File: src/rtl/fibo_pkg.sv
// Shared definitions for the Fibonacci sequence engine: FSM state encoding and sequence seeds.
package fibo_pkg;

    localparam logic [1:0] ST_IDLE = 2'd0;
    localparam logic [1:0] ST_CALC = 2'd1;
    localparam logic [1:0] ST_DONE = 2'd2;

    typedef enum logic [1:0] {
        IDLE = ST_IDLE,
        CALC = ST_CALC,
        DONE = ST_DONE
    } state_t;

    localparam int unsigned FIBO_SEED0 = 0;
    localparam int unsigned FIBO_SEED1 = 1;

endpackage

File: src/rtl/fibo_datapath.sv
// Fibonacci term registers: A holds F(i), B holds the look-ahead F(i+1); each carries a sticky
// "true value no longer fits in WIDTH bits" flag.
module fibo_datapath
    import fibo_pkg::*;
#(
    parameter int WIDTH = 16
) (
    input  logic             clk,
    input  logic             rst,
    input  logic             load,
    input  logic             step,
    output logic [WIDTH-1:0] a,
    output logic             a_ovf
);

    logic [WIDTH-1:0] b;
    logic             b_ovf;
    logic [WIDTH:0]   sum;

    assign sum = {1'b0, a} + {1'b0, b};

    // NOTE: sequential state uses non-blocking assignments so every register samples pre-edge values.
    always_ff @(posedge clk) begin
        if (rst) begin
            a     <= '0;
            b     <= '0;
            a_ovf <= 1'b0;
            b_ovf <= 1'b0;
        end else if (load) begin
            a     <= WIDTH'(FIBO_SEED0);
            b     <= WIDTH'(FIBO_SEED1);
            a_ovf <= 1'b0;
            b_ovf <= 1'b0;
        end else if (step) begin
            a     <= b;
            a_ovf <= b_ovf;
            b     <= sum[WIDTH-1:0];
            // Once a term has overflowed every later term is also too large.
            b_ovf <= sum[WIDTH] | a_ovf | b_ovf;
        end
    end

endmodule

File: src/rtl/fibo_seq_gen.sv
// Fibonacci sequence engine: computes F(n) mod 2^WIDTH with a start/busy/done handshake.
// Optional term streaming is enabled by defining FIBO_TERM_STREAM_EN.
module fibo_seq_gen
    import fibo_pkg::*;
#(
    parameter int WIDTH = 16,
    parameter int NW    = 6
) (
    input  logic             clk,
    input  logic             rst,
    input  logic             start,
    input  logic [NW-1:0]    n,
    output logic             busy,
    output logic             done,
    output logic [WIDTH-1:0] result,
    output logic             overflow,
    output logic [WIDTH-1:0] term,
    output logic             term_valid
);

    state_t           state, state_nxt;
    logic [NW-1:0]    cnt;
    logic             load, step, finish;
    logic [WIDTH-1:0] a;
    logic             a_ovf;

    fibo_datapath #(.WIDTH(WIDTH)) u_datapath (
        .clk   (clk),
        .rst   (rst),
        .load  (load),
        .step  (step),
        .a     (a),
        .a_ovf (a_ovf)
    );

    always_ff @(posedge clk) begin
        if (rst) state <= IDLE;
        else     state <= state_nxt;
    end

    // NOTE: defaults assigned first so no path through the case leaves a signal unassigned (no latches).
    always_comb begin
        state_nxt = state;
        case (state)
            IDLE:    if (start) state_nxt = CALC;
            CALC:    if (cnt == '0) state_nxt = DONE;
            DONE:    state_nxt = IDLE;
            default: state_nxt = IDLE;
        endcase
    end

    always_comb begin
        load   = 1'b0;
        step   = 1'b0;
        finish = 1'b0;
        case (state)
            IDLE: load = start;
            CALC: begin
                finish = (cnt == '0);
                step   = (cnt != '0);
            end
            default: ;
        endcase
    end

    // Result/overflow are only written on finish, so they persist through idle time.
    always_ff @(posedge clk) begin
        if (rst) begin
            cnt      <= '0;
            busy     <= 1'b0;
            done     <= 1'b0;
            result   <= '0;
            overflow <= 1'b0;
        end else begin
            done <= 1'b0;
            if (load) begin
                cnt  <= n;
                busy <= 1'b1;
            end
            if (step) cnt <= cnt - NW'(1);
            if (finish) begin
                result   <= a;
                overflow <= a_ovf;
                done     <= 1'b1;
                busy     <= 1'b0;
            end
        end
    end

`ifdef FIBO_TERM_STREAM_EN
    // Every CALC cycle emits A, so F(0)..F(n) appear with the last beat alongside done.
    always_ff @(posedge clk) begin
        if (rst) begin
            term       <= '0;
            term_valid <= 1'b0;
        end else begin
            term_valid <= (state == CALC);
            if (state == CALC) term <= a;
        end
    end
`else
    assign term       = '0;
    assign term_valid = 1'b0;
`endif

endmodule

File: config.mk
export PLATFORM = ihp-sg13g2
export DESIGN_NAME = fibo_seq_gen
export DESIGN_NICKNAME = d
export VERILOG_FILES = /design/src/rtl/fibo_pkg.sv /design/src/rtl/fibo_datapath.sv /design/src/rtl/fibo_seq_gen.sv
export SDC_FILE = /design/constraint.sdc
export NUM_CORES = 1
export LEC_CHECK = 0
export BUFFER_PORTS_ARGS = -buffer_cell sg13g2_buf_2
export CAP_MARGIN = 20
export CORE_MARGIN = 22
export CORE_UTILIZATION = 50
export CTS_BUF_LIST = sg13g2_buf_2 sg13g2_buf_4 sg13g2_buf_8
export CTS_CLUSTER_SIZE = 7
export DETAILED_ROUTE_END_ITERATION = 8
export PLACE_DENSITY = 0.72
export SYNTH_ARGS = -nofsm -noshare
export SYNTH_HDL_FRONTEND = slang
export SYNTH_SLANG_ARGS = --single-unit
File: constraint.sdc
create_clock -name clk -period 5 [get_ports clk]
set_input_delay 0.5 -clock clk [delete_from_list [all_inputs] [get_ports clk]]
set_output_delay 0.5 -clock clk [all_outputs]
set_load 0.02 [all_outputs]
==> results of run 1 <==
placed cells by master (no fill, tap or decap), types with 7 or more instances in the layout:
cell type / Yosys / layout
o21ai_1: 20 / 20
a221oi_1: 7 / 7
a21oi_1: 49 / 49
nor3_1: 10 / 10
nor2_1: 40 / 40
xnor2_1: 17 / 17
tielo: 1 / 17
nand2_1: 83 / 83
and2_1: 13 / 13
buf_2: 0 / 27
buf_8: 0 / 16
buf_1: 34 / 20
tiehi: 1 / 61
inv_1: 17 / 20
dfrbpq_1: 61 / 61
per-stage QoR:
step	instances	total power [uW]	area [sq um]	utilization, %	hold slack, ns
CTS	517	1140	7180	61.71	0.2984
global route	517	1169	7180	61.71	0.3124
floorplan	484	737.0	6628	-	0.2858
global placement	497	754.7	6771	58.20	0.2855
finish	517	1130	7180	61.71	0.2963
detailed placement	497	754.8	6771	58.20	0.2890
final timing paths:
| kind | start | endpoint | cells past startpoint |
|---|---|---|---|
| max | u_datapath.a[1] | u_datapath.b[15] | 10 |
| min | result[3] | result[3] | 2 |
| max reg2reg | u_datapath.a[1] | u_datapath.b[15] | 10 |
| min reg2reg | result[3] | result[3] | 2 |
power breakdown:
group / switching [uW] / internal, uW
sequential: 4.48 / 673
clock: 138 / 242
combinational: 53.9 / 17.8
total: 197 / 933
tightest hold or removal path: cells and delay by family, from the launching register on:
kind,cells,cell delay (ns)
DFF,1,0.18
and+or+nand+nor,1,0.03
AOI/OAI and AO/OA,1,0.05
cell type report:
cell class	count	area (sq um)
Tie cell	78	566.1
Clock buffer	17	391.9
Inverter	18	99.79
Multi-Input combinational cell	293	2727
Timing Repair Buffer	47	390.1
Fill cell	642	4454
Sequential cell	61	2988
Clock inverter	3	16.33
cells in the mapped netlist:
cell	count
nand3b_1	1
nand3_1	6
inv_1	17
nand4_1	5
nor2b_1	4
nand2_1	83
dfrbpq_1	61
and3_1	2
and2_1	13
tielo	1
nor4_1	6
a221oi_1	7
o21ai_1	20
nor2_1	40
inv_2	1
mux2_1	5
or2_1	2
xnor2_1	17
nand2b_1	2
nor3_1	10
nor4_2	1
xor2_1	5
or3_1	3
and3_2	1
a22oi_1	6
a21oi_1	49
tiehi	1
a21oi_2	2
buf_1	34
nor2_2	1
a21o_1	2
state kept, by name, summed over array words and instances (netlist names):
signal	flops
state	2
cnt	6
busy	1
done	1
overflow	1
result	16
u_datapath.b_ovf	1
u_datapath.a	16
u_datapath.a_ovf	1
u_datapath.b	16
logic make-up after synthesis:
family / after synthesis / synth area share, %
AO/OA/AOI/OAI: 86 / 13.94
flip-flops: 61 / 49.18
XOR/XNOR: 22 / 5.255
buffers and inverters: 52 / 5.703
multiplexers: 5 / 1.493
other: 2 / 0.2389
AND/OR/NAND/NOR: 180 / 24.19
layer usage:
metal,share of wire [%],global-route usage (%),wire length (microns),up-vias
Metal5,0.20,0,20,-
Metal4,1.8,0,184,3
Metal3,44,9.635,4489,42
Metal2,54,15.88,5558,1197
Metal1,-,-,-,1533
==> results by stage, run 1 <==
Outcome:
- The run finished, with violations left.
- The checks that failed: fanout limit.

STA:
- The number of max-fanout violations in the final report is 1.
- The top achievable clock speed is around 0.50 GHz.
- Setup repair after global routing left no endpoint under its margin.
- In the final timing run, aggregate negative setup slack is 0 ns.
- The number of slew-limit violations in the final report is 0.
- After layout, the worst setup slack is slightly below 3 ns.
- At the pin with the least slew margin, the transition time is between 0.3 and 0.4 ns.
- The number of hold violations in the final report is 0.
- For the final database, setup skew stands at roughly 0.0037 ns.
- The relative max-transition margin is about 86%.
- After layout, the worst path uses 40.34% of the clock period.
- Setup violations remaining at the end of the flow were counted as 0.
- The worst path in the final design needs a cycle of about 2.0 ns, including I/O delays and setup.

CTS:
- The clock net sink count is 61.
- The number of clock buffers added by TritonCTS is 17.
- The H-tree was split into 4 levels.
- Once the clock tree was built, the setup fixing pass inserted 0 buffers.
- The TritonCTS clock tree is built.
- The count of hold-fix buffers inserted at cts is 0.
- Gates resized during post-CTS repair numbered 0.
- The root buffer cell is buf_4.
- The longest clock path from root to sink contains 2 buffers.
- After clock tree synthesis, the clock-pin slew on the worst setup and hold paths is 0.03 ns.
- The latest clock arrival within the worst-skew pair is 0.33 ns.

Synthesis:
- dfrbpq_1 takes more of the synthesized area than any other cell.
- The post-synthesis instance area is ~6100 sq um.
- The post-synthesis register bit count is just over 60.
- Sequential cells were found to cover 49.18% of the synthesized design area.
- Each instance of the synthesized netlist takes up on average ~15 sq um.
- In the post-synthesis netlist, the biggest area contributors are dfrbpq_1 (49%), nand2_1 (9.9%), a21oi_1 (7.3%).
- The synthesized netlist cell count is 408.
- The count of synthesis-stage warnings from yosys is 1.
- After synthesis, the largest area contributor takes up roughly half of total cell area.
- The number of different library cells in the post-synthesis netlist is 31.

Placed design:
- The total of buffers placed on input and output ports is 27.
- Routability-driven placement finished with a final weighted congestion of just over 0.5.
- The worst setup slack after placement is around 3.0 ns.
- The detailed placer's ending HPWL is around 8000 microns.

GRT:
- Entering global routing, the biggest net connects 17 pins.
- The initial antenna violation count is 0.
- The first global-routing pass estimated between 15000 and 20000 microns of wire.
- Summed over all layers, the global routing overflow is 0.
- The number of global-route vias before repair came to between 2000 and 3000.
- The overall routing resource usage is 6.196%.

Drt:
- Using the TritonRoute via totals, the vias-per-cell ratio works out to 5.368.
- For this run, design rule violations remaining after detail routing come to 0.
- The via count is 2775.
- The detail route stage leaves a number of antenna-violating nets equal to 0.
- The number of design-rule violations left by the first detailed-router iteration is roughly 130.
- The detailed-routing iteration count for the pre-antenna-repair pass is 4.
- Summed over all layers, the routed wires come to ~10000 microns.
- After detailed routing, the average wire length per cell comes to about 20 microns.

Floorplanning:
- During I/O placement, the number of pins put on the boundary was 45.
- In this run the horizontal extent of the chip is 154.2 microns.
- The initial core utilization is a little over half.
- The number of rows created at floorplan is 28.
- In this run the vertical extent of the chip is 154.2 microns.
- The region available for standard cell placement spans about 12000 sq um.
- The die covers approximately 24000 sq um.
- The count of inserted tapcells is 0.

Worst setup path:
- The sort of element at the end of the critical path is a flip-flop.
- The worst register-to-register path has a setup slack of 2.98 ns.
- The critical path goes through a22oi_1 -> o21ai_1 -> nand3_1 -> a22oi_1 -> nand4_1 -> nand4_1 -> nor4_1 -> nor3_1 -> mux2_1 -> mux2_1.
- The type of origin of the critical path is a flip-flop.
- On the worst path, the slowest cell contributes a delay of about 0.26 ns.
- The kind of cell adding the most delay to the critical path is simple AND/OR/NAND/NOR gates.
- The critical-path maximum fanout is 8.
- Data arrives at the worst endpoint at around 2.2 ns.
- The largest individual stage delay along the critical path comes from the cell dfrbpq_1.
- The path type of the worst setup path is flip-flop to flip-flop.
- For the worst setup path, the data required time is 5.21 ns.
- The buffering stage count on the worst path with inverters included is 0.

Layout:
- Cells with a size suffix above 1 make up 9.671% of the layout.
- The number of nets in the layout is approximately 530.
- The area growth from synthesis to layout is 18.15%.
- The number of antenna diodes in the final layout is 0.

Pwr:
- The worst-case IR drop observed on VDD is 2.610 mV.
- The reported leakage power is 0.3018 uW.
- The areal power density over the cells is between 150 and 200 nW/um^2.

Job:
- The tool flagged a number of max-cap violations equal to 0.

Min path:
- The type of the worst min-delay path is flip-flop to flip-flop.
Power figures use the tool's default switching activity.
==> run 2, diff against run 1 <==
Settings changed: ABC_AREA from default to 1.
Clock period 5 ns to 2.1 ns, I/O delays scaled along.
==> run 2 against run 1 <==
The run still ends with fanout limit unresolved. Core utilization shrank 0.82 points. Via count shrank 9.5%. Count of clock-buffer cells in the layout is the same. Clock skew grew 0.0025 ns. Power grew to 2.6 times the previous value. Worst hold slack lost 0.25 ns. Combinational power grew to 4.3 times the previous value. Maximum frequency grew 26%. First-iteration DRC count shrank 18%. Sequential power grew to 2.5 times the previous value. Synthesized cell count shrank 3.4%. Critical path type unchanged. Critical endpoint is now u_datapath.b_ovf. Largest cell class unchanged.
==> results by stage, run 2 <==
Min path:
- In this run the worst hold path is classified as input port to flip-flop.
- The end point of the worst hold path is cnt[3].
- The worst hold path begins at rst.
- The worst hold path stage count is 2 (unchanged).

CTS:
- The total number of H-tree levels was 4 (unchanged).
- The post-CTS setup buffer count came to 0 (unchanged).
- The clock-pin slew reported for the worst setup and hold paths after clock tree synthesis is 0.03 ns (about the same).
- The maximum buffer depth of the clock tree is 2 (unchanged).
- The number of buffers created by CTS is 17 (unchanged).
- TritonCTS built the clock tree.
- The latest clock arrival within the worst-skew pair was 0.33 ns (about the same).
- The root buffer cell is buf_4.
- The number of cells upsized or downsized after cts is 0 (unchanged).
- The clock net sink count is 61 (unchanged).
- The count of hold-fix buffers inserted at cts is 0 (unchanged).

Pwr:
- The final total power is 2923 uW (+160%).
- The reported leakage power is 0.3055 uW (+1.2%).
- The internal power summed over all cells is 2363 uW (+150%).
- The share of power burned in registers is 59.0% (-1.0 points).
- The switching share of power is 19.13% (+1.7 points).
- The relative contribution of combinational cells to total power is 10.6% (+4.3 points).
- The share of power burned in the clock network is 30.5% (-3.2 points).
- The switching power summed over all nets is 559.2 uW (+180%).
- The areal power density over the cells is 421.8 nW/um^2 (+170%).
- The peak supply drop came to 4.823 mV (+85%).

GRT:
- The remaining global-route overflow is 0 (unchanged).
- The number of global-route vias before repair is 2595 (-8.7%).
- The initial antenna violation count came to 0 (unchanged).
- The first-pass GRT wire length was 14550 microns (-13%).
- The overall routing resource usage came to 5.473% (-0.72 points).
- The largest net degree at the start of global routing is 17 (unchanged).

Worst setup path:
- The sort of element at the end of the critical path is a flip-flop.
- The reg-to-reg critical path endpoint is u_datapath.b_ovf.
- The critical-path maximum fanout is 4 (-4).
- The flop-to-flop setup slack is 0.50 ns (-2.48 ns).
- The worst path required time came to 2.30 ns (-2.91 ns).
- The data arrival time of the critical path was 1.80 ns (-0.43 ns).
- The depth of the most critical reg-to-reg path came to 18 (+8).
- The path type of the worst setup path is flip-flop to flip-flop.
- The type of origin of the critical path is a flip-flop.
- The startpoint identified for the worst register-to-register timing path is u_datapath.b[0].

Placed design:
- The detailed placer's ending HPWL was 6889 microns (-14%).
- The total placed instance area was 6521 sq um (-3.7%).
- The routability congestion estimate from global placement is 0.4977 (-3.8%).
- The total of buffers placed on input and output ports is 27 (unchanged).

Job:
- The number of violations of the max-capacitance limit was 0 (unchanged).

Synthesis:
- The post-synthesis sequential area ratio is 51.52% (+2.3 points).
- The cell accounting for the most synthesized area is dfrbpq_1.
- The average size of a mapped cell is 14.72 sq um (-1.1%).
- The synthesized netlist cell count was 394 (-3.4%).
- The post-synthesis register bit count came to 61 (unchanged).
- The number of different library cells in the post-synthesis netlist is 22 (-29%).
- The post-synthesis instance area came to 5801 sq um (-4.5%).
- The most common cell in the synthesized netlist is dfrbpq_1.
- Counting instances in the post-synthesis netlist gives the leading cell types as dfrbpq_1 (61), o21ai_1 (57), nand2_1 (52).
- In the synthesized netlist the dominant register cell turns out to be dfrbpq_1.
- The area share of the largest cell type after synthesis is 51.52% (+2.3 points).
- The count of synthesis-stage warnings from yosys is 1 (unchanged).
- Ranked by total cell area, the synthesized netlist is headed by dfrbpq_1 (52%), o21ai_1 (8.9%), a21oi_1 (6.7%).

Floorplanning:
- The number of rows created at floorplan came to 28 (unchanged).
- The number of ports placed on the die boundary is 45 (unchanged).
- The initial core utilization is 50.97% (-1.3 points).
- The y dimension of the die is 151.7 microns (-1.6%).
- The overall die area was 23020 sq um (-3.3%).
- The standard cell core area is 11380 sq um (-2.2%).
- The width of the chip is 151.7 microns (-1.6%).
- The count of inserted tapcells is 0 (unchanged).

Drt:
- The detailed-routing iteration count for the pre-antenna-repair pass is 4 (unchanged).
- The number of design-rule violations left by the first detailed-router iteration came to 107 (-18%).
- The post-detailed-route via-to-cell ratio is 4.951 (-7.8%).
- The number of DRC violations after detailed routing is 0 (unchanged).
- The mean routed wirelength per cell was 17.29 microns (-13%).
- The number of nets with antenna violations after detailed routing was 0 (unchanged).
- The total wirelength of the detailed-routed design was 8768 microns (-14%).
- The via count is 2510 (-9.5%).

STA:
- The number of max-fanout violations in the final report is 1 (unchanged).
- The minimum hold slack was 0.04201 ns (-0.2543 ns).
- The setup skew after layout is 0.006141 ns (+0.002466 ns).
- The number of slew-limit violations in the final report is 0 (unchanged).
- The transition at the pin with the smallest max-transition slack is 0.3245 ns (-0.02972 ns).
- The number of hold violations in the final report is 0 (unchanged).
- The post-route minimum period came to 1.601 ns (-0.4157 ns).
- The share of the clock period used by the worst path is 76.25% (+36 points).
- The sum of negative setup slack is 0 ns (unchanged).
- The top achievable clock speed is 0.6245 GHz (+26%).
- The relative max-transition margin was 87.06% (+1.2 points).
- Setup repair after global routing left no endpoint under its margin.
- The final number of setup-violating endpoints is 0 (unchanged).

Layout:
- The number of fillers in the final layout is 641 (-0.16%).
- In the layout the commonest cells are dfrbpq_1 (61), tiehi (61), o21ai_1 (57), inv_1 (53), nand2_1 (52).
- The summed area of non-filler cells in the final layout came to 6929 sq um (-3.5%).
- From synthesis to final layout, the design area changed by 19.46%.
- The number of antenna cells inserted is 0 (unchanged).
- The fraction of layout instances using a drive strength above 1 is 13.81% (+4.1 points).
- The area taken by flip-flops and latches came to 2988 sq um (unchanged).
- The area used by multi-input combinational logic is 2286 sq um (-16%).
- The largest registers in the layout are result x16, u_datapath.a x16, u_datapath.b x16.
- The number of nets in the layout is 515 (-1.9%).

Outcome:
- The flow ran to the end, but the final reports show violations.
- The checks that failed: fanout limit.
==> run 2: changes by cell type after synthesis, moves of 6 or more <==
cell      previous run  this run
inv_1               17        50
xnor2_1             17        11
nand2_2              0        16
and2_1              13         2
a221oi_1             7         0
buf_1               34        28
nand2b_1             2         9
a21oi_1             49        43
o21ai_1             20        57
nor2_1              40        19
nand2_1             83        52
nor4_1               6         0
==> run 2: power groups by stage <==
stage / clock (uW) / combinational (uW) / sequential [uW]
floorplan: 0 / 242 / 1730
finish: 891 / 308 / 1720
global placement: 0 / 298 / 1740
CTS: 915 / 306 / 1720
detailed placement: 0 / 304 / 1740
global route: 956 / 349 / 1730
==> run 2: worst max-delay path by stage <==
stage | from | end | slack [ns] | cells after the start
after floorplan | u_datapath.b[0] | u_datapath.b[15] | 0.66 | 19
after global placement | u_datapath.b[0] | u_datapath.b[14] | 0.52 | 18
after detailed placement | u_datapath.b[0] | u_datapath.b_ovf | 0.49 | 18
after CTS | u_datapath.b[0] | u_datapath.b_ovf | 0.48 | 18
after global routing | u_datapath.b[0] | u_datapath.b_ovf | 0.31 | 18
final | u_datapath.b[0] | u_datapath.b_ovf | 0.50 | 18
==> run 2: cell families (layout without fill, tap and decap cells) <==
group | after synthesis | count (layout) | share of synthesized area, %
compound gates | 105 | 105 | 16.70
xor+xnor | 17 | 17 | 4.254
buf+inv | 82 | 119 | 8.821
flops | 61 | 61 | 51.52
other cells | 2 | 78 | 0.2502
simple gates | 127 | 127 | 18.46
==> run 2: layer usage <==
layer,wire length [microns],share of wire [%],GRT usage (%),vias to the layer above
Metal1,-,-,-,1441
Metal4,110,1.3,0,0
Metal3,3792,43,8.730,30
Metal5,0,0,0,-
Metal2,4864,55,13.76,1039
==> run 2: stage by stage <==
stage	setup WS, ns	cells	util [%]
floorplan	0.6590	470	-
global placement	0.5207	487	57.30
detailed placement	0.4855	487	57.30
CTS	0.4819	507	60.89
global route	0.3094	507	60.89
finish	0.4987	507	60.89
==> run 2: area by class of cell <==
class | instances | share of cell area (%)
timing repair buffer | 49 | 5.892
clock buffer | 17 | 5.656
inverter | 50 | 3.928
multi-input combinational | 249 | 32.99
clock inverter | 3 | 0.2357
sequential | 61 | 43.13
tie | 78 | 8.170
==> run 2: worst max-delay path, cell delays in order, from the launching register on <==
cell	delay (ns)
dfrbpq_1	0.21
nand2_2	0.08
o21ai_1	0.14
nand2_1	0.08
nand2_2	0.06
nand2_2	0.05
nand3_1	0.06
nand3_1	0.09
nand2_2	0.07
nand2_2	0.06
nand2_2	0.05
a21oi_2	0.06
nor2_2	0.08
nand2_2	0.06
nand2b_2	0.04
nand3_1	0.09
nand2b_2	0.06
nand3_1	0.07
a21oi_1	0.08
==> run 3, diff against run 2 <==
Clock period 2.1 ns to 1.6 ns, I/O delays scaled along.
==> run 3 against run 2 <==
The run still ends with fanout limit unresolved. Combinational power up 49%. Via count up 6.5%. Final cell count up 5.7%. Largest power group unchanged. Core utilization up 2.2 points. Highest routed layer unchanged. Critical endpoint is now u_datapath.b[2]. Sequential power up 32%. Clock power up 34%. Routed wire length up 12%. Worst setup slack worse by 0.46 ns. Sequential share of layout area down 1.4 points. Register-to-register slack worse by 0.46 ns.
==> results by stage, run 3 (synthesis gave the netlist of run 2 again) <==
STA:
- The number of hold violations in the final report was 0 (unchanged).
- The relative max-transition margin came to 85.64% (-1.4 points).
- The top achievable clock speed is 0.6415 GHz (+2.7%).
- The number of slew-limit violations in the final report came to 0 (unchanged).
- The share of the clock period used by the worst path is 97.43% (+21 points).
- Setup repair after global routing could not meet its margin everywhere.
- The transition at the pin with the smallest max-transition slack is 0.3601 ns (+0.03556 ns).
- The post-layout worst setup margin was 0.04113 ns (-0.4576 ns).
- The final number of setup-violating endpoints came to 0 (unchanged).
- The setup skew after layout was 0.009681 ns (+0.003540 ns).
- The number of max-fanout violations in the final report is 1 (unchanged).
- The post-route minimum period was 1.559 ns (-0.04243 ns).
- The minimum hold slack came to 0.04627 ns (+0.004253 ns).

Worst setup path:
- The delay contributed by the slowest stage of the critical path is 0.21 ns (about the same).
- STA classifies the critical path startpoint as a flip-flop.
- The buffering stage count on the worst path with inverters included came to 14 (+14).
- The depth of the most critical reg-to-reg path is 17 (-1).
- The critical-path maximum fanout is 4 (unchanged).
- The critical path goes through xor2_1 -> buf_1 -> buf_1 -> buf_1 -> buf_1 -> buf_1 -> buf_1 -> buf_1 -> buf_1 -> buf_1 -> buf_1 -> buf_1 -> buf_1 -> buf_1 -> buf_2 -> xnor2_1 -> a21oi_1.
- Among all stages on the critical path, the largest delay is contributed by dfrbpq_2.
- The worst path required time is 1.81 ns (-0.49 ns).
- The reg-to-reg critical path endpoint is u_datapath.b[2].
- The data arrival time of the critical path is 1.77 ns (-0.03 ns).
- The sort of element at the end of the critical path is a flip-flop.
- The flop-to-flop setup slack is 0.04 ns (-0.46 ns).
- The critical path depth was 17 (-1).
- The startpoint identified for the worst register-to-register timing path is u_datapath.b[2].
- The worst setup path is of the flip-flop to flip-flop kind.
- The most numerous cell type found on the critical path is buf_1.
- Broken down by cell family, the worst path's largest delay share belongs to buffers and inverters.

Drt:
- The total Metal4 wirelength after detailed routing is 196 microns (+78%).
- The Metal2 wire length is 5633 microns (+16%).
- The mean routed wirelength per cell is 18.33 microns (+6.0%).
- The detailed-routing iteration count for the pre-antenna-repair pass is 4 (unchanged).
- The total wirelength of the detailed-routed design came to 9825 microns (+12%).
- The via count is 2674 (+6.5%).
- The number of nets with antenna violations after detailed routing is 0 (unchanged).
- The number of design-rule violations left by the first detailed-router iteration is 144 (+35%).
- The Metal3 wire length came to 3994 microns (+5.3%).
- The post-detailed-route via-to-cell ratio is 4.989 (+0.77%).
- The number of DRC violations after detailed routing is 0 (unchanged).

Min path:
- The type of the worst min-delay path is input port to flip-flop.
- The worst hold path stage count is 3 (+1).
- The worst hold path startpoint is n[0].
- The end point of the worst hold path is cnt[0].

Floorplanning:
- The count of inserted tapcells is 0 (unchanged).
- The number of rows created at floorplan came to 28 (unchanged).
- The initial core utilization was 50.97% (unchanged).
- The width of the chip is 151.7 microns (unchanged).
- The standard cell core area is 11380 sq um (unchanged).
- The y dimension of the die came to 151.7 microns (unchanged).
- The overall die area came to 23020 sq um (unchanged).
- The number of ports placed on the die boundary is 45 (unchanged).

Job:
- The number of violations of the max-capacitance limit is 0 (unchanged).

Placed design:
- The worst setup slack after placement was 0.003402 ns (-0.4821 ns).
- The detailed placer's ending HPWL is 7285 microns (+5.8%).
- The total of buffers placed on input and output ports came to 27 (unchanged).
- The placed cell count was 492 (+1.0%).
- The routability congestion estimate from global placement came to 0.4972 (-0.10%).

CTS:
- The TritonCTS clock tree is built.
- The latest clock arrival within the worst-skew pair came to 0.34 ns (about the same).
- The number of buffers created by CTS was 17 (unchanged).
- The clock-pin slew reported for the worst setup and hold paths after clock tree synthesis is 0.03 ns (about the same).
- The total number of H-tree levels came to 4 (unchanged).
- The clock net sink count is 61 (unchanged).
- The maximum buffer depth of the clock tree is 2 (unchanged).
- CTS placed an instance of buf_4 at the clock tree root.

Layout:
- The number of fillers in the final layout is 641 (unchanged).
- The largest registers in the layout are result x16, u_datapath.a x16, u_datapath.b x16.
- The number of antenna cells inserted is 0 (unchanged).
- The final instance count without filler cells is 536 (+5.7%).
- Leaving out fill and tap cells, the most frequent cell in the layout is tiehi.
- The fraction of layout instances using a drive strength above 1 is 15.11% (+1.3 points).
- The share of the core filled with cells in the final layout came to 63.12% (+2.2 points).
- The number of nets in the layout is 544 (+5.6%).
- The area growth from synthesis to final layout is 23.83%.
- The top cell types in the final layout, fill and taps aside, are tiehi (61), o21ai_1 (57), dfrbpq_1 (56), inv_1 (53), nand2_1 (52).

GRT:
- The number of global-route vias before repair was 2688 (+3.6%).
- The first-pass GRT wire length is 15630 microns (+7.4%).
- The remaining global-route overflow came to 0 (unchanged).
- The largest net degree at the start of global routing is 17 (unchanged).
- The initial antenna violation count came to 0 (unchanged).
- The overall routing resource usage was 5.995% (+0.52 points).

Pwr:
- The areal power density over the cells is 544.8 nW/um^2 (+29%).
- The reported leakage power is 0.2909 uW (-4.8%).
- The final total power is 3913 uW (+34%).
- The peak supply drop is 7.167 mV (+49%).

Outcome:
- The flow ran to the end, but the final reports show violations.
- The checks that failed: fanout limit.
[run 3: routing by layer]
| metal | vias up | global-route usage [%] | part of all wire, % |
|---|---|---|---|
| Metal3 | 44 | 9.179 | 41 |
| Metal2 | 1137 | 15.58 | 57 |
| Metal5 | - | 0 | 0 |
| Metal1 | 1493 | - | - |
| Metal4 | 0 | 0 | 2.0 |
[run 3: how the worst max path moves through the flow]
stage                     from                to  slack [ns]
4_1_cts        u_datapath.b[0]  u_datapath.b[14]       0.006
5_1_grt        u_datapath.b[2]   u_datapath.b[2]       -0.13
3_5_place_dp   u_datapath.b[0]  u_datapath.b[14]       0.003
6_report       u_datapath.b[2]   u_datapath.b[2]        0.04
2_1_floorplan  u_datapath.b[0]  u_datapath.b[15]        0.16
3_3_place_gp   u_datapath.b[0]  u_datapath.b[15]        0.07
[run 3: timing repair]
item                                   CTS  global route
setup buffers                            0            22
hold buffers                             2             0
resized for setup                        0             6
pin swaps                                1             5
endpoints found under the hold margin    3             0
gates cloned                             0             0
setup endpoints to repair                1             5
[run 3: layout make-up]
type / instances / area (sq um) / share of cell area (%)
repair buffers: 78 / 653.2 / 9.093
flip-flops and latches: 61 / 2997 / 41.73
inverters: 50 / 272.2 / 3.789
multi-input cells: 249 / 2286 / 31.83
clock buffers: 17 / 391.9 / 5.456
tie cells: 78 / 566.1 / 7.881
clock inverters: 3 / 16.33 / 0.2273
[run 3: stage by stage]
step,setup TNS (ns),area (sq um)
global route,-0.4533,7183
detailed placement,0,6572
finish,0,7183
global placement,0,6572
CTS,0,7013
floorplan,0,6352
[run 3: worst register-to-register path: cells and delay by family (launching register included)]
kind	cells	stage delay [ns]
DFF	1	0.21
buffers and inverters	14	0.94
xor gates and xnor gates	2	0.23
AOI/OAI and AO/OA	1	0.07
[run 3: power by group]
group	switching [uW]	internal, uW	total (uW)
clock network	430	758	1190
registers	55.0	2210	2270
logic	291	168	460
total	776	3140	3910
